This run uses the ASAP7 PDK with modified .lib files. The gates' delay, capacitance and power values were changed, so the results differ from those of the original ASAP7. The other PDK files (.lef, .gds, wire RC) are unchanged.

<file path="src/rtl/t5_wback.sv">
// Writeback stage: arbitrates the single register-file write port between
// same-cycle ALU/link results and one outstanding (possibly delayed) load.
//
// state  | meaning
// S_IDLE | no load outstanding
// S_WAIT | load issued, waiting for dwb_ack
// S_DATA | load data aligned and held, waiting for a free write port
module t5_wback #(
  parameter int XLEN = 32
) (
  input  logic            sclk,
  input  logic            srst_n,
  input  logic            mvld,
  input  logic [1:0]      mhart,
  input  logic            mwb,
  input  logic [4:0]      mrd,
  input  logic [1:0]      msel,
  input  logic [1:0]      mlsz,
  input  logic            mlun,
  input  logic [1:0]      madr,
  input  logic [XLEN-1:0] malu,
  input  logic [XLEN-1:0] mpc,
  input  logic [XLEN-1:0] dwb_dti,
  input  logic            dwb_ack,
  output logic            mwre,
  output logic [4:0]      rd0a,
  output logic [XLEN-1:0] rd0d,
  output logic [1:0]      whart,
  output logic            ldbusy,
  output logic [1:0]      lhart,
  output logic            lerr
);

  typedef enum logic [1:0] {S_IDLE, S_WAIT, S_DATA} state_t;

  state_t          state;
  logic [1:0]      slot_hart;
  logic            slot_wb;
  logic [4:0]      slot_rd;
  logic [1:0]      slot_lsz;
  logic            slot_lun;
  logic [1:0]      slot_adr;
  logic [XLEN-1:0] ld_data;

  logic            is_load;
  logic            nl_claim;
  logic            slot_wr;
  logic [XLEN-1:0] nl_data;
  logic [XLEN-1:0] ld_ext;

  function automatic logic [XLEN-1:0] load_ext(
    input logic [XLEN-1:0] dti,
    input logic [1:0]      lsz,
    input logic            lun,
    input logic [1:0]      adr
  );
    logic [7:0]  b;
    logic [15:0] h;
    case (adr)
      2'd0:    b = dti[7:0];
      2'd1:    b = dti[15:8];
      2'd2:    b = dti[23:16];
      default: b = dti[31:24];
    endcase
    h = adr[1] ? dti[31:16] : dti[15:0];
    case (lsz)
      2'b00:   return {{(XLEN-8){b[7] & ~lun}}, b};
      2'b01:   return {{(XLEN-16){h[15] & ~lun}}, h};
      default: return dti;
    endcase
  endfunction

  always_comb begin
    is_load  = mvld && (msel == 2'b10);
    nl_claim = mvld && (msel != 2'b10) && mwb && (mrd != 5'd0);
    nl_data  = (msel == 2'b01) ? (mpc + XLEN'(4)) : malu;
    slot_wr  = slot_wb && (slot_rd != 5'd0);
    ld_ext   = load_ext(dwb_dti, slot_lsz, slot_lun, slot_adr);
  end

  always_ff @(posedge sclk or negedge srst_n) begin
    if (!srst_n) begin
      state     <= S_IDLE;
      slot_hart <= '0;
      slot_wb   <= 1'b0;
      slot_rd   <= '0;
      slot_lsz  <= '0;
      slot_lun  <= 1'b0;
      slot_adr  <= '0;
      ld_data   <= '0;
      mwre      <= 1'b0;
      rd0a      <= '0;
      rd0d      <= '0;
      whart     <= '0;
      ldbusy    <= 1'b0;
      lhart     <= '0;
      lerr      <= 1'b0;
    end else begin
      mwre <= 1'b0;
      // Same-cycle results always win the port; load data waits behind them.
      if (nl_claim) begin
        mwre  <= 1'b1;
        rd0a  <= mrd;
        rd0d  <= nl_data;
        whart <= mhart;
      end

      case (state)
        S_IDLE: begin
          if (dwb_ack) lerr <= 1'b1;
          if (is_load) begin
            slot_hart <= mhart;
            slot_wb   <= mwb;
            slot_rd   <= mrd;
            slot_lsz  <= mlsz;
            slot_lun  <= mlun;
            slot_adr  <= madr;
            state     <= S_WAIT;
            ldbusy    <= 1'b1;
            lhart     <= mhart;
          end
        end

        S_WAIT: begin
          if (is_load) lerr <= 1'b1;
          if (dwb_ack) begin
            if (!slot_wr) begin
              state  <= S_IDLE;
              ldbusy <= 1'b0;
              lhart  <= '0;
            end else if (nl_claim) begin
              ld_data <= ld_ext;
              state   <= S_DATA;
            end else begin
              mwre   <= 1'b1;
              rd0a   <= slot_rd;
              rd0d   <= ld_ext;
              whart  <= slot_hart;
              state  <= S_IDLE;
              ldbusy <= 1'b0;
              lhart  <= '0;
            end
          end
        end

        S_DATA: begin
          if (is_load || dwb_ack) lerr <= 1'b1;
          if (!nl_claim) begin
            mwre   <= 1'b1;
            rd0a   <= slot_rd;
            rd0d   <= ld_data;
            whart  <= slot_hart;
            state  <= S_IDLE;
            ldbusy <= 1'b0;
            lhart  <= '0;
          end
        end

        default: begin
          state  <= S_IDLE;
          ldbusy <= 1'b0;
          lhart  <= '0;
        end
      endcase
    end
  end

endmodule

</file>
<file path="config.mk">
export PLATFORM = asap7
export DESIGN_NAME = t5_wback
export DESIGN_NICKNAME = d
export VERILOG_FILES = /design/src/rtl/t5_wback.sv
export SDC_FILE = /design/constraint.sdc
export NUM_CORES = 1
export LEC_CHECK = 0
export ABC_AREA = 1
export BC_NLDM_LIB_FILES = /design/modified/asap7sc7p5t_AO_RVT_FF_nldm_211120.lib /design/modified/asap7sc7p5t_INVBUF_RVT_FF_nldm_220122.lib /design/modified/asap7sc7p5t_OA_RVT_FF_nldm_211120.lib /design/modified/asap7sc7p5t_SIMPLE_RVT_FF_nldm_211120.lib /design/modified/asap7sc7p5t_SEQ_RVT_FF_nldm_220123.lib
export BUFFER_PORTS_ARGS = -buffer_cell BUFx2_ASAP7_75t_R
export CORE_ASPECT_RATIO = 1.25
export CORE_MARGIN = 2
export CORE_UTILIZATION = 51
export CORNER = BC
export CTS_CLUSTER_DIAMETER = 20
export DETAILED_ROUTE_END_ITERATION = 12
export GPL_TIMING_DRIVEN = 0
export PLACE_DENSITY_LB_ADDON = 0.25
export SLEW_MARGIN = 25
export SYNTH_ARGS = -nofsm -noshare
export SYNTH_HDL_FRONTEND = slang
export SYNTH_SLANG_ARGS = --single-unit
</file>
<file path="constraint.sdc">
# times in ps, capacitances in fF
create_clock -name sclk -period 388 [get_ports sclk]
set_input_delay 116.4 -clock sclk [delete_from_list [all_inputs] [get_ports sclk]]
set_output_delay 116.4 -clock sclk [all_outputs]
set_load 2 [all_outputs]
</file>
<file path="asap7_excerpts/config.mk">
# Excerpt of asap7/config.mk
# A value set with ?= is a default, which the design's own settings replace.
export DONT_USE_CELLS          = *x1p*_ASAP7* *xp*_ASAP7*
export DONT_USE_CELLS          += SDF* ICG*
export IO_PLACER_H             ?= M4
export IO_PLACER_V             ?= M5
export MIN_ROUTING_LAYER       ?= M2
export MIN_CLK_ROUTING_LAYER   ?= M4
export MAX_ROUTING_LAYER       ?= M7
</file>
<file path="asap7_excerpts/tech.lef">
# Excerpt of asap7/lef/asap7_tech_1x_201209.lef
LAYER M1
  TYPE ROUTING ;
  DIRECTION VERTICAL ;
  PITCH 0.036 ;
  WIDTH 0.018 ;
END M1
LAYER M2
  TYPE ROUTING ;
  DIRECTION HORIZONTAL ;
  WIDTH 0.018 ;
  PITCH 0.045 0.036 ;
END M2
LAYER M3
  TYPE ROUTING ;
  DIRECTION VERTICAL ;
  PITCH 0.036 ;
  WIDTH 0.018 ;
END M3
LAYER M4
  TYPE ROUTING ;
  DIRECTION HORIZONTAL ;
  PITCH 0.048 ;
  WIDTH 0.024 ;
END M4
LAYER M5
  TYPE ROUTING ;
  DIRECTION VERTICAL ;
  PITCH 0.048 ;
  WIDTH 0.024 ;
END M5
LAYER M6
  TYPE ROUTING ;
  DIRECTION HORIZONTAL ;
  PITCH 0.064 ;
  WIDTH 0.032 ;
END M6
LAYER M7
  TYPE ROUTING ;
  DIRECTION VERTICAL ;
  PITCH 0.064 ;
  WIDTH 0.032 ;
  TYPE ROUTING ;
  DIRECTION VERTICAL ;
END M7
# Excerpt of asap7/lef/asap7sc7p5t_28_R_1x_220121a.lef
SITE asap7sc7p5t
  CLASS CORE ;
  SIZE 0.054 BY 0.270 ;
END asap7sc7p5t
</file>
<file path="asap7_excerpts/setRC.tcl">
# Excerpt of asap7/setRC.tcl
# Resistance in kohm and capacitance in fF, per um of wire. Final timing uses extracted values instead.
set_layer_rc -layer M2 -resistance 4.62311E-02 -capacitance 1.84542E-01
set_layer_rc -layer M3 -resistance 3.63251E-02 -capacitance 1.53955E-01
set_layer_rc -layer M4 -resistance 2.03083E-02 -capacitance 1.89434E-01
set_layer_rc -layer M5 -resistance 1.93005E-02 -capacitance 1.71593E-01
set_layer_rc -layer M6 -resistance 1.18619E-02 -capacitance 1.76146E-01
set_layer_rc -layer M7 -resistance 1.25311E-02 -capacitance 1.47030E-01
set_wire_rc -signal -resistance 3.23151E-02 -capacitance 1.73323E-01
set_wire_rc -clock -resistance 5.13971E-02 -capacitance 1.44549E-01
</file>
<file path="asap7_excerpts/modified/cells.lib">
/* Modified .lib (not the original ASAP7 values) */
/* Excerpt of the modified library that the flow read. It holds, for a selection of cell families,
   the type with the most total area after synthesis of the first run. Some cells of the worst setup
   path after layout of the first run are included. Some of that path's arcs have their delay table,
   with only the index points near the path's slews and loads. Where several tables fit an arc's
   edges, the slowest sets its delay; tables that set no delay on this path are left out. Further
   tables are examples, with their first few index points only. Units and nominal conditions, the
   same in each file, are given once. Everything else is left out. */
/* /design/modified/asap7sc7p5t_AO_RVT_FF_nldm_211120.lib (modified) */
library (asap7sc7p5t_AO_RVT_FF_nldm_211120) {
  delay_model : table_lookup;
  capacitive_load_unit (1,ff);
  leakage_power_unit : "1pW";
  time_unit : "1ps";
  voltage_unit : "1V";
  nom_voltage : 0.77;
  lu_table_template (delay_template_7x7_x1) {
    variable_1 : input_net_transition;
    variable_2 : total_output_net_capacitance;
  }
  power_lut_template (power_template_7x7_x1) {
    variable_1 : input_transition_time;
    variable_2 : total_output_net_capacitance;
  }
  cell (AO21x1_ASAP7_75t_R) {
    area : 0.08748;
    leakage_power () {
      value : 71.3531;
    }
    pin (Y) {
      direction : output;
      function : "(A1 * A2) + (B)";
      max_capacitance : 46.08;
      timing () {
        related_pin : "B";
        timing_sense : positive_unate;
        timing_type : combinational;
        when : "(!A1 * A2)";
        cell_rise (delay_template_7x7_x1) {
          index_1 ("20, 40, 80");
          index_2 ("0.72, 1.44");
          values ( \
            "17.3021, 19.9683", \
            "20.8257, 23.5036", \
            "25.2062, 27.9944" \
          );
        }
      }
      internal_power () {
        related_pin : "B";
        when : "(!A1 * !A2)";
        rise_power (power_template_7x7_x1) {
          index_1 ("5, 10, 20");
          index_2 ("0.72, 1.44");
          values ( \
            "0.211757, 0.221719", \
            "0.201589, 0.209787", \
            "0.195636, 0.203067" \
          );
        }
      }
    }
    pin (A1) {
      direction : input;
      capacitance : 0.706809;
    }
    pin (A2) {
      direction : input;
      capacitance : 0.722957;
    }
    pin (B) {
      direction : input;
      capacitance : 0.723288;
    }
  }
}
/* /design/modified/asap7sc7p5t_INVBUF_RVT_FF_nldm_220122.lib (modified) */
library (asap7sc7p5t_INVBUF_RVT_FF_nldm_211120) {
  lu_table_template (delay_template_7x7_x1) {
    variable_1 : input_net_transition;
    variable_2 : total_output_net_capacitance;
  }
  cell (BUFx2_ASAP7_75t_R) {
    area : 0.0729;
    leakage_power () {
      value : 70.4527;
    }
    pin (Y) {
      direction : output;
      function : "A";
      max_capacitance : 92.16;
    }
    pin (A) {
      direction : input;
      capacitance : 0.623205;
    }
  }
  cell (BUFx3_ASAP7_75t_R) {
    area : 0.08748;
    pin (Y) {
      direction : output;
      function : "A";
      max_capacitance : 92.16;
      timing () {
        related_pin : "A";
        timing_sense : positive_unate;
        timing_type : combinational;
        cell_fall (delay_template_7x7_x1) {
          index_1 ("40, 80");
          index_2 ("11.52, 23.04");
          values ( \
            "58.7778, 76.1167", \
            "71.8527, 89.3249" \
          );
        }
      }
    }
    pin (A) {
      direction : input;
      capacitance : 0.748994;
    }
  }
  cell (INVx1_ASAP7_75t_R) {
    area : 0.04374;
    leakage_power () {
      value : 48.272;
    }
    pin (Y) {
      direction : output;
      function : "!A";
      max_capacitance : 46.08;
      timing () {
        related_pin : "A";
        timing_sense : negative_unate;
        timing_type : combinational;
        cell_fall (delay_template_7x7_x1) {
          index_1 ("40, 80, 160");
          index_2 ("0.72, 1.44, 2.88");
          values ( \
            "12.7174, 17.7027, 25.4242", \
            "15.7843, 22.474, 32.6686", \
            "19.0996, 28.0227, 41.7015" \
          );
        }
      }
    }
    pin (A) {
      direction : input;
      capacitance : 0.923017;
    }
  }
}
/* /design/modified/asap7sc7p5t_OA_RVT_FF_nldm_211120.lib (modified) */
library (asap7sc7p5t_OA_RVT_FF_nldm_211120) {
  lu_table_template (delay_template_7x7_x1) {
    variable_1 : input_net_transition;
    variable_2 : total_output_net_capacitance;
  }
  cell (OAI21x1_ASAP7_75t_R) {
    area : 0.11664;
    leakage_power () {
      value : 74.1754;
    }
    pin (Y) {
      direction : output;
      function : "(!A1 * !A2) + (!B)";
      max_capacitance : 46.08;
      timing () {
        related_pin : "A1";
        timing_sense : negative_unate;
        timing_type : combinational;
        cell_rise (delay_template_7x7_x1) {
          index_1 ("5, 10, 20");
          index_2 ("0.72, 1.44, 2.88");
          values ( \
            "11.3599, 14.2147, 19.738", \
            "13.603, 16.4129, 21.9532", \
            "17.3464, 20.822, 26.7567" \
          );
        }
      }
    }
    pin (A1) {
      direction : input;
      capacitance : 1.30117;
    }
    pin (A2) {
      direction : input;
      capacitance : 1.13287;
    }
    pin (B) {
      direction : input;
      capacitance : 1.44783;
    }
  }
}
/* /design/modified/asap7sc7p5t_SIMPLE_RVT_FF_nldm_211120.lib (modified) */
library (asap7sc7p5t_SIMPLE_RVT_FF_nldm_250407) {
  lu_table_template (delay_template_7x7) {
    variable_1 : input_net_transition;
    variable_2 : total_output_net_capacitance;
  }
  power_lut_template (power_template_7x7) {
    variable_1 : input_transition_time;
    variable_2 : total_output_net_capacitance;
  }
  cell (AND2x2_ASAP7_75t_R) {
    area : 0.08748;
    cell_leakage_power : 157.19;
    leakage_power () {
      value : 157.19;
    }
    pin (Y) {
      direction : output;
      function : "(A * B)";
      max_capacitance : 92.16;
      timing () {
        related_pin : "A";
        timing_sense : positive_unate;
        timing_type : combinational;
        cell_fall (delay_template_7x7) {
          index_1 ("10, 20");
          index_2 ("1.44, 2.88");
          values ( \
            "19.1282, 21.7455", \
            "22.9862, 25.6048" \
          );
        }
      }
    }
    pin (A) {
      direction : input;
      capacitance : 0.684288;
    }
    pin (B) {
      direction : input;
      capacitance : 0.698183;
    }
  }
  cell (AND3x1_ASAP7_75t_R) {
    area : 0.08748;
    pin (Y) {
      direction : output;
      function : "(A * B * C)";
      max_capacitance : 46.08;
      timing () {
        related_pin : "C";
        timing_sense : positive_unate;
        timing_type : combinational;
        cell_fall (delay_template_7x7) {
          index_1 ("40, 80, 160");
          index_2 ("0.72, 1.44");
          values ( \
            "23.2106, 25.5945", \
            "29.6126, 32.1448", \
            "38.4886, 41.2921" \
          );
        }
      }
    }
    pin (A) {
      direction : input;
      capacitance : 0.79052;
    }
    pin (B) {
      direction : input;
      capacitance : 0.741061;
    }
    pin (C) {
      direction : input;
      capacitance : 0.780955;
    }
  }
  cell (NAND2x1_ASAP7_75t_R) {
    area : 0.08748;
    cell_leakage_power : 112.455;
    leakage_power () {
      value : 112.455;
    }
    pin (Y) {
      direction : output;
      function : "(!A) + (!B)";
      max_capacitance : 46.08;
      timing () {
        related_pin : "A";
        timing_sense : negative_unate;
        timing_type : combinational;
        cell_rise (delay_template_7x7) {
          index_1 ("5, 10");
          index_2 ("0.72, 1.44");
          values ( \
            "10.3916, 13.0746", \
            "12.5879, 15.287" \
          );
        }
      }
      internal_power () {
        related_pin : "B";
        rise_power (power_template_7x7) {
          index_1 ("5, 10, 20");
          index_2 ("0.72, 1.44");
          values ( \
            "0.357409, 0.390764", \
            "0.325978, 0.354917", \
            "0.314866, 0.332178" \
          );
        }
      }
    }
    pin (A) {
      direction : input;
      capacitance : 1.20846;
    }
    pin (B) {
      direction : input;
      capacitance : 1.21022;
    }
  }
  cell (NOR2x1_ASAP7_75t_R) {
    area : 0.08748;
    cell_leakage_power : 38.0745;
    leakage_power () {
      value : 38.0745;
    }
    pin (Y) {
      direction : output;
      function : "(!A * !B)";
      max_capacitance : 46.08;
      timing () {
        related_pin : "B";
        timing_sense : negative_unate;
        timing_type : combinational;
        cell_rise (delay_template_7x7) {
          index_1 ("40, 80");
          index_2 ("0.72, 1.44");
          values ( \
            "18.3798, 24.1693", \
            "23.347, 30.9269" \
          );
        }
      }
    }
    pin (A) {
      direction : input;
      capacitance : 1.35091;
    }
    pin (B) {
      direction : input;
      capacitance : 1.3692;
    }
  }
  cell (OR4x1_ASAP7_75t_R) {
    area : 0.10206;
    cell_leakage_power : 53.9492;
    leakage_power () {
      value : 53.9492;
    }
    pin (Y) {
      direction : output;
      function : "(A) + (B) + (C) + (D)";
      max_capacitance : 46.08;
      timing () {
        related_pin : "A";
        timing_sense : positive_unate;
        timing_type : combinational;
        cell_rise (delay_template_7x7) {
          index_1 ("5, 10");
          index_2 ("0.72, 1.44, 2.88");
          values ( \
            "15.4057, 18.5866, 24.5521", \
            "17.6069, 20.7916, 26.7745" \
          );
        }
      }
    }
    pin (A) {
      direction : input;
      capacitance : 0.716054;
    }
    pin (B) {
      direction : input;
      capacitance : 0.668873;
    }
    pin (C) {
      direction : input;
      capacitance : 0.667444;
    }
    pin (D) {
      direction : input;
      capacitance : 0.687183;
    }
  }
  cell (TIEHIx1_ASAP7_75t_R) {
    area : 0.04374;
    cell_leakage_power : 0.804307;
    leakage_power () {
      value : 0.804307;
    }
    pin (H) {
      direction : output;
      function : "1";
    }
  }
  cell (XOR2x2_ASAP7_75t_R) {
    area : 0.16038;
    cell_leakage_power : 233.426;
    leakage_power () {
      value : 233.426;
    }
    pin (Y) {
      direction : output;
      function : "(A * !B) + (!A * B)";
      max_capacitance : 92.16;
      timing () {
        related_pin : "A";
        timing_sense : non_unate;
        timing_type : combinational;
        cell_rise (delay_template_7x7) {
          index_1 ("5, 10, 20");
          index_2 ("1.44, 2.88, 5.76");
          values ( \
            "41.7782, 46.4539, 54.4134", \
            "44.432, 49.1152, 57.073", \
            "49.0474, 53.7345, 61.6973" \
          );
        }
      }
    }
    pin (A) {
      direction : input;
      capacitance : 1.27466;
    }
    pin (B) {
      direction : input;
      capacitance : 1.38463;
    }
  }
}
/* /design/modified/asap7sc7p5t_SEQ_RVT_FF_nldm_220123.lib (modified) */
library (asap7sc7p5t_SEQ_RVT_FF_nldm_220123) {
  lu_table_template (delay_template_7x7) {
    variable_1 : input_net_transition;
    variable_2 : total_output_net_capacitance;
  }
  power_lut_template (passive_power_template_7x1) {
    variable_1 : input_transition_time;
  }
  cell (DFFASRHQNx1_ASAP7_75t_R) {
    area : 0.37908;
    leakage_power () {
      value : 286.006;
    }
    pin (QN) {
      direction : output;
      function : "IQN";
      max_capacitance : 46.08;
      timing () {
        related_pin : "CLK";
        timing_sense : non_unate;
        timing_type : rising_edge;
        cell_rise (delay_template_7x7) {
          index_1 ("20, 40, 80");
          index_2 ("2.88, 5.76");
          values ( \
            "70.7575, 84.3081", \
            "76.2572, 89.8068", \
            "83.4623, 97.0036" \
          );
        }
      }
    }
    pin (CLK) {
      direction : input;
      capacitance : 0.714476;
      internal_power () {
        when : "(!D * !RESETN * !SETN * !QN)";
        rise_power (passive_power_template_7x1) {
          index_1 ("5, 10");
          values ( \
            "0.377985, 0.372516" \
          );
        }
      }
    }
    pin (D) {
      direction : input;
      capacitance : 0.885269;
    }
    pin (RESETN) {
      direction : input;
      capacitance : 1.14013;
    }
    pin (SETN) {
      direction : input;
      capacitance : 1.65353;
    }
    ff (IQN,IQNN) {
      clear : "!SETN";
      clocked_on : "CLK";
      next_state : "!D";
      preset : "!RESETN";
    }
  }
}
</file>
# results with the modified .lib
# The excerpt's cells in the synthesized netlist of the first run

Cells by type:

| cell type                     | count | area (µm²) |
|---|---|---|
| DFFASRHQNx1                   | 91    | 34.496 |
| AO21x1                        | 130   | 11.372 |
| NAND2x1                       | 78    | 6.823 |
| AND2x2                        | 56    | 4.899 |
| OAI21x1                       | 42    | 4.899 |
| INVx1                         | 107   | 4.680 |
| AND3x1                        | 52    | 4.549 |
| NOR2x1                        | 52    | 4.549 |
| BUFx2                         | 33    | 2.406 |
| XOR2x2                        | 8     | 1.283 |
| BUFx3                         | 4     | 0.350 |
| OR4x1                         | 1     | 0.102 |
| TIEHIx1                       | 1     | 0.044 |
| types not in the excerpt (20) | 158   | 19.814 |
| total                         | 813   | 100.267 |

# Worst setup path after layout of the first run, arc by arc

Extracted parasitics: loads include the wires, and delays are computed at the effective capacitance, not at the whole load.

Path kind: register -> register
Launch clock arrival: 108.2 ps

Arc by arc:

| cell type   | arc       | edges        | wire delay to the input (ps) | input transition (ps) | fanout | load capacitance (fF) | cell delay (ps) |
|---|---|---|---|---|---|---|---|
| DFFASRHQNx1 | CLK -> QN | rise -> rise | 0.0                          | 51.9                  | 4      | 3.45                  | 81.0 |
| INVx1       | A -> Y    | rise -> fall | 0.4                          | 43.8                  | 1      | 0.72                  | 13.0 |
| AND2x2      | A -> Y    | fall -> fall | 0.0                          | 16.5                  | 3      | 2.48                  | 23.5 |
| INVx1       | A -> Y    | fall -> rise | 0.1                          | 12.2                  | 2      | 2.66                  | 17.3 |
| AOI211x1    | C -> Y    | rise -> fall | 0.2                          | 25.7                  | 4      | 4.23                  | 25.2 |
| AND3x1      | C -> Y    | fall -> fall | 0.6                          | 59.4                  | 2      | 1.43                  | 28.7 |
| BUFx2       | A -> Y    | fall -> fall | 0.1                          | 12.4                  | 10     | 10.98                 | 52.1 |
| BUFx3       | A -> Y    | fall -> fall | 0.7                          | 61.2                  | 10     | 16.26                 | 71.0 |
| NOR2x1      | B -> Y    | fall -> rise | 4.4                          | 64.2                  | 1      | 1.09                  | 24.9 |
| AO21x1      | B -> Y    | rise -> rise | 0.1                          | 32.6                  | 1      | 1.01                  | 20.6 |

Data arrival time: 472.2 ps
Required time: 475.5 ps
Setup slack: 3.3 ps

# results with the modified .lib
==> parameters.txt, run 1 <==
Parameter                              Value

Setup path
  Crit path launch type ... flop
  Worst Path Buf+Inv ... 4
  Kind of capture point of the worst setup path ... flop
  Worst EP arrival ... 472 ps
  Ordered cell list for the critical path ... INVx1 > AND2x2 > INVx1 > AOI211x1 > AND3x1 > BUFx2 > BUFx3 > NOR2x1 > AO21x1
  Max incr delay on CP ... 81 ps
  CP delay by family, top ... buffers and inverters
  Critical-path top delay cell ... DFFASRHQNx1_ASAP7_75t_R
  Worst-path maximum fanout ... 10
  Most numerous cell on the critical path ... INVx1_ASAP7_75t_R
  Req. time, crit path ... 475 ps
  Setup CP Type ... reg2reg

Power
  Design Power ... 0.00180 W
  Largest vdd supply drop ... 4.82 mV
  Lkg Pwr ... 76.7 nW
  Power Dens Cells ... 14600 nW/um^2

Hold path
  Worst hold path type ... in2async

Logic synthesis
  Flop and latch count out of synthesis ... 91
  Synth Warn # ... 1
  Mapped cell area ... 100 um^2
  Avg Cell Area, Syn ... 0.123 um^2
  Dominant synthesized flop cell ... DFFASRHQNx1_ASAP7_75t_R
  Async SR Flop Fraction ... 100%
  Sequential element share of the synthesized area ... 34.4%
  Synth unique cells ... 33
  Cell count after synthesis ... 813

Die
  Area of the core ... 192 um^2
  Initial standard-cell utilization of the core ... 52.2%
  Die Y-Extent ... 19.7 um
  I/O pin count ... 159
  Die span in x ... 16.5 um
  Number of standard-cell rows in the floorplan ... 57
  Die Area ... 325 um^2

Finish
  Number of nets at the end of the flow ... 1192
  Share of cells above drive strength 1 ... 30.4%
  Commonest non-fill, non-tap cell in the layout ... BUFx2_ASAP7_75t_R
  Fraction of the core area covered by cells at the end of the flow ... 63.9%
  # diodes ... 0
  Post-synthesis to final-layout area growth ... 22.4%
  Most used cells in the layout excluding fill and tap cells ... 182 x BUFx2_ASAP7_75t_R, 130 x AO21x1_ASAP7_75t_R, 105 x INVx1_ASAP7_75t_R
  Post-layout instance count excluding filler cells ... 1196

STA
  Unrepaired setup endpoints after global routing ... yes
  Fin Setup TNS ... 0 ps
  Final period util ... 99.2%
  Transition time of the tightest slew-check pin ... 99.6 ps
  Maximum clock frequency ... 2.60 GHz
  Final Skew ... 8.87 ps
  Minimum clock period after layout ... 385 ps
  Final hold violations ... 0
  Setup violators final ... 0
  Slew Limit Headroom ... 68.9%
  Hold WS ... 10.1 ps
  Max-slew violation count ... 0

Clock tree
  Number of clock sinks ... 91
  TritonCTS clock tree ... built
  Clock Latency Late Sink ... 109 ps
  Hold bufs inserted after CTS ... 0
  Number of buffers on the longest clock path ... 2
  Clock buffer count from CTS ... 9
  Clock-pin transition on the worst setup and hold timing paths ... 52 ps
  H-tree lvl count ... 3
  Clock Tree Root ... BUFx4_ASAP7_75t_R

Global routing
  Number of global-route vias before repair ... 7651
  Global routing usage summed across all routing layers ... 10.3%
  Largest net degree at the start of global routing ... 44
  Wire length of the first global-routing pass ... 4.24 mm
  Leftover overflow at the end of global routing ... 0

Route
  Average routed wire per standard cell ... 2.35 um
  Post-DRT Antenna Nets ... 0
  Drt first-iter violations ... 150
  1st-pass router iterations ... 4
  Total wire length after detailed routing ... 2.82 mm
  Routed via count ... 8387
  Per-cell via count in the routed design ... 7.01
  Total DRC errors in the routed layout ... 0

Placed design
  Port bufs ... 158
  RD Place Congestion ... 0.624
  Total instance count after detailed placement ... 1177
  DP Wirelength ... 2.36 mm

Status
  Status ... complete, no violations

Run
  Max-capacitance violation count ... 0
per-stage QoR:
step | area, um^2 | setup slack [ps]
global route | 123 | -6.87
global placement | 119 | -90.0
finish | 123 | 3.26
detailed placement | 120 | -92.3
CTS | 123 | 5.75
floorplan | 104 | -2.22
sequential cells by signal (all words and copies together) (netlist names), 2 cells and up:
register	cells
ld_data	32
slot_lsz	2
lhart	2
state	2
whart	2
slot_hart	2
rd0a	5
slot_rd	5
rd0d	32
slot_adr	2
final timing paths:
| path | start | endpoint | slack, ps | cells past startpoint |
|---|---|---|---|---|
| min in group sclk | madr[0] | slot_adr[0] | 23 | 2 |
| worst max register to register | state[0] | ld_data[8] | 3 | 9 |
| max in group asynchronous | srst_n | ld_data[27] | 199 | 3 |
| worst min-delay path | srst_n | slot_adr[1] | 10 | 1 |
| worst min register to register | ld_data[17] | ld_data[17] | 56 | 1 |
| worst max-delay path | state[0] | ld_data[8] | 3 | 9 |
cell usage after synthesis, drive strengths merged (8+ instances only):
cell,n,area (um^2)
NAND2,79,6.97
AND3,52,4.55
OA21,31,3.16
AO22,14,1.84
AOI22,15,2.19
OAI21,42,4.90
AND2,56,4.90
AOI21,58,6.77
AND4,9,0.919
BUF,42,3.72
XOR2,8,1.28
INV,107,4.68
NOR2,52,4.55
DFFASRHQN,91,34.5
NAND3,8,1.28
AO21,130,11.4
cell type report:
cell class	instances	area (um^2)
fillers	1146	69.3
inverters	107	4.71
multi-input cells	572	57.4
repair buffers	164	12.7
plain buffers	41	3.86
flip-flops and latches	91	34.5
clock inverters	5	0.714
tie cells	91	3.98
well taps	114	3.32
clock buffers	11	1.50
layer usage:
layer  vias to the layer above  wire length (um)  global-route usage, %
M1                        3155                 -                      -
M4                         114               394                   3.71
M3                         626              1390                   21.9
M7                           -                 0                      0
M2                        4488               877                   20.5
M6                           0                 0                      0
M5                           4               155                   3.99
logic make-up after synthesis:
| group | synth area share, % |
|---|---|
| xor gates and xnor gates | 1.76 |
| buffers and inverters | 8.38 |
| and+or+nand+nor | 23.4 |
| AOI/OAI and AO/OA | 32.0 |
| DFF | 34.4 |
| other | 0.0436 |
power breakdown:
group          leakage [nW]  internal, W  total [W]  switching (W)
sequential             16.2     0.000511   0.000584      0.0000727
clock                  1.63     0.000186   0.000360       0.000174
combinational          58.8     0.000450   0.000852       0.000402
repair_timing:
| item | in CTS | in global routing |
|---|---|---|
| setup endpoints to repair | 31 | 17 |
| cloned | 0 | 0 |
| setup buffers | 4 | 0 |
| pin swaps | 1 | 0 |
| resized for setup | 5 | 4 |
No activity file was read; power rests on OpenSTA's default activity.
==> run 2, diff against run 1 <==
CORE_UTILIZATION = 35   (was 51)
CTS_BUF_LIST = BUFx8_ASAP7_75t_R   (was not set)
SKIP_CTS_REPAIR_TIMING = 1   (was not set)
# results with the modified .lib
==> run 2 against run 1 <==
Against the previous run:
- the run now ends with negative setup slack unresolved
- worst setup slack got worse by 17 ps
- register-to-register slack got worse by 17 ps
- hold slack improved by 17 ps
- utilization decreased by 19 points
- critical path depth increased by 1
- sequential share of layout area decreased by 0.45 points
- largest cell class unchanged
==> parameters.txt, run 2 (synthesis gave the netlist of run 1 again) <==
Parameter                              Value

STA
  Transition time of the tightest slew-check pin ... 111 ps (+11.5 ps)
  Hold WS ... 26.7 ps (+16.6 ps)
  Minimum clock period after layout ... 401 ps (+16.5 ps)
  Final period util ... 103% (+4.3 points)
  Setup violators final ... 18 (+18)
  Fin Setup TNS ... -101 ps (-101 ps)
  Unrepaired setup endpoints after global routing ... yes
  Slew Limit Headroom ... 65.3% (-3.6 points)
  Maximum clock frequency ... 2.49 GHz (-4.1%)
  Least setup slack across all paths after layout ... -13.3 ps (-16.5 ps)
  Final hold violations ... 0 (unchanged)
  Max-slew violation count ... 0 (unchanged)
  Final Skew ... 6.81 ps (-2.07 ps)

Die
  Die Area ... 439 um^2 (+35%)
  I/O pin count ... 159 (unchanged)
  Area of the core ... 281 um^2 (+46%)
  Number of standard-cell rows in the floorplan ... 69 (+21%)
  Initial standard-cell utilization of the core ... 35.7% (-17 points)
  Die span in x ... 19.1 um (+16%)
  Die Y-Extent ... 22.9 um (+17%)

Power
  Lkg Pwr ... 77.9 nW (+1.7%)
  Largest vdd supply drop ... 4.68 mV (-2.8%)
  Share of power burned in the clock network ... 20.6% (+0.6 points)
  Switch Pwr ... 0.000664 W (+2.2%)
  Net Sw Frac ... 35.9% (-0.23 points)
  Sequential group share of total power ... 31.4% (-1.1 points)
  P_int ... 0.00118 W (+3.3%)
  Power Dens Cells ... 14800 nW/um^2 (+1.2%)
  Fraction of power consumed by combinational cells ... 48.0% (+0.5 points)

Route
  Drt first-iter violations ... 105 (-30%)
  1st-pass router iterations ... 4 (unchanged)
  Per-cell via count in the routed design ... 6.82 (-2.7%)
  Routed via count ... 8423 (+0.43%)
  Total wire length after detailed routing ... 3.21 mm (+14%)
  Post-DRT Antenna Nets ... 0 (unchanged)
  Average routed wire per standard cell ... 2.60 um (+10%)
  Total DRC errors in the routed layout ... 0 (unchanged)

Finish
  Share of cells above drive strength 1 ... 31.4% (+1.0 points)
  Number of nets at the end of the flow ... 1207 (+1.3%)
  Biggest registers after layout ... ld_data (32), rd0d (32)
  Sequential cell area in the final layout ... 34.5 um^2 (unchanged)
  Number of filler instances in the final layout ... 1596 (+39%)
  Post-synthesis to final-layout area growth ... 24.4%
  Area of all placed cells without fillers ... 125 um^2 (+1.6%)
  Post-layout instance count excluding filler cells ... 1235 (+3.3%)
  Commonest non-fill, non-tap cell in the layout ... BUFx2_ASAP7_75t_R
  Multi-input combinational cell area ... 57.5 um^2 (+0.20%)
  # diodes ... 0 (unchanged)
  Most used cells in the layout excluding fill and tap cells ... 181 x BUFx2_ASAP7_75t_R, 130 x AO21x1_ASAP7_75t_R, 106 x INVx1_ASAP7_75t_R

Run
  Max-capacitance violation count ... 0 (unchanged)

Clock tree
  Clock Tree Root ... BUFx8_ASAP7_75t_R
  Number of clock sinks ... 91 (unchanged)
  TritonCTS clock tree ... built
  Number of buffers on the longest clock path ... 2 (unchanged)
  Clock Latency Late Sink ... 92 ps (-17 ps)
  Clock buffer count from CTS ... 9 (unchanged)
  H-tree lvl count ... 3 (unchanged)
  Clock-pin transition on the worst setup and hold timing paths ... 33 ps (-19 ps)

Setup path
  Setup CP Type ... reg2reg
  Worst EP arrival ... 474 ps (about the same)
  Req. time, crit path ... 460 ps (-15 ps)
  Worst Path Buf+Inv ... 3 (-1)
  Path depth of the worst reg2reg path ... 10 (+1)
  Internal reg-to-reg setup slack ... -13 ps (-17 ps)
  Launch instance of the worst register-to-register path ... slot_adr[1]
  Crit path launch type ... flop
  Worst R2R End ... rd0d[16]
  Worst-path maximum fanout ... 10 (unchanged)
  Ordered cell list for the critical path ... BUFx6f > XOR2x2 > NAND2x1 > AOI21x1 > OAI21x1 > BUFx6f > BUFx12f > AOI21x1 > OAI21x1 > NAND2x1
  CP delay by family, top ... buffers and inverters
  Critical-path top delay cell ... DFFASRHQNx1_ASAP7_75t_R
  Kind of capture point of the worst setup path ... flop
  Max incr delay on CP ... 72 ps (-9 ps)

Placed design
  Port bufs ... 158 (unchanged)
  DP Wirelength ... 2.62 mm (+11%)
  Total instance count after detailed placement ... 1201 (+2.0%)
  Placed inst area ... 121 um^2 (+0.58%)
  RD Place Congestion ... 0.591 (-5.3%)

Hold path
  Worst hold path type ... in2async

Global routing
  Wire length of the first global-routing pass ... 4.62 mm (+9.0%)
  Number of global-route vias before repair ... 7564 (-1.1%)
  Leftover overflow at the end of global routing ... 0 (unchanged)
  Largest net degree at the start of global routing ... 44 (unchanged)
  Global routing usage summed across all routing layers ... 8.65% (-1.6 points)

Status
  Status ... complete, but fails checks
  Failing checks ... negative setup slack
==> run 2: cell count changes in the layout (fill, tap and decap cells not counted), moves of 3 or more <==
cell	previous run	this run
BUFx3_ASAP7_75t_R	10	29
BUFx4_ASAP7_75t_R	9	0
BUFx8_ASAP7_75t_R	1	10
BUFx6f_ASAP7_75t_R	6	3
==> run 2: layer usage <==
layer / up-vias / wire length (um) / global-route usage (%) / part of all wire (%)
M7: - / 5 / 0.127 / 0.16
M6: 2 / 0 / 0 / 0
M5: 4 / 147 / 2.93 / 4.6
M4: 80 / 427 / 3.82 / 13
M3: 554 / 1450 / 16.3 / 45
M2: 4598 / 1170 / 19.3 / 37
M1: 3185 / - / - / -
==> run 2: stage by stage <==
stage | total power [W] | setup slack [ps] | util (%)
after floorplan | 0.00122 | -2.22 | -
after global placement | 0.00142 | -106 | 42.7
after detailed placement | 0.00142 | -109 | 43.0
after CTS | 0.00180 | -43.0 | 43.8
after global routing | 0.00190 | -18.4 | 44.4
final | 0.00185 | -13.3 | 44.4
==> run 2: final cells by class <==
cell class / instances / share of cell area [%]
Multi-Input combinational cell: 572 / 46.1
Sequential cell: 91 / 27.7
Timing Repair Buffer: 179 / 11.2
Inverter: 107 / 3.76
Tap cell: 138 / 3.23
Tie cell: 91 / 3.19
Buffer: 41 / 3.10
Clock buffer: 9 / 1.26
Clock inverter: 7 / 0.526
==> run 2: worst max-delay path by stage <==
stage                     start       end  slack [ps]  depth (start not counted)
floorplan               msel[0]   rd0d[2]          -2                          8
global placement        msel[0]   rd0d[4]        -106                          9
detailed placement      msel[0]   rd0d[4]        -109                          9
CTS                 slot_adr[1]  rd0d[28]         -43                         10
global route        slot_adr[1]  rd0d[16]         -18                         10
finish              slot_adr[1]  rd0d[16]         -13                         10
==> run 2: power groups by stage <==
stage               registers (W)  logic [W]  clock network [W]
floorplan                0.000585   0.000632                  0
global placement         0.000596   0.000823                  0
detailed placement       0.000591   0.000832                  0
global route             0.000585   0.000920           0.000392
finish                   0.000580   0.000887           0.000380
CTS                      0.000579   0.000834           0.000382
==> run 2: worst register-to-register path, delay by kind of cell, from the launching register on <==
kind	cells	stage delay [ps]
buffers and inverters	3	121
flip-flops	1	72
AND/OR/NAND/NOR	2	35
AO/OA/AOI/OAI	4	94
XOR/XNOR	1	61
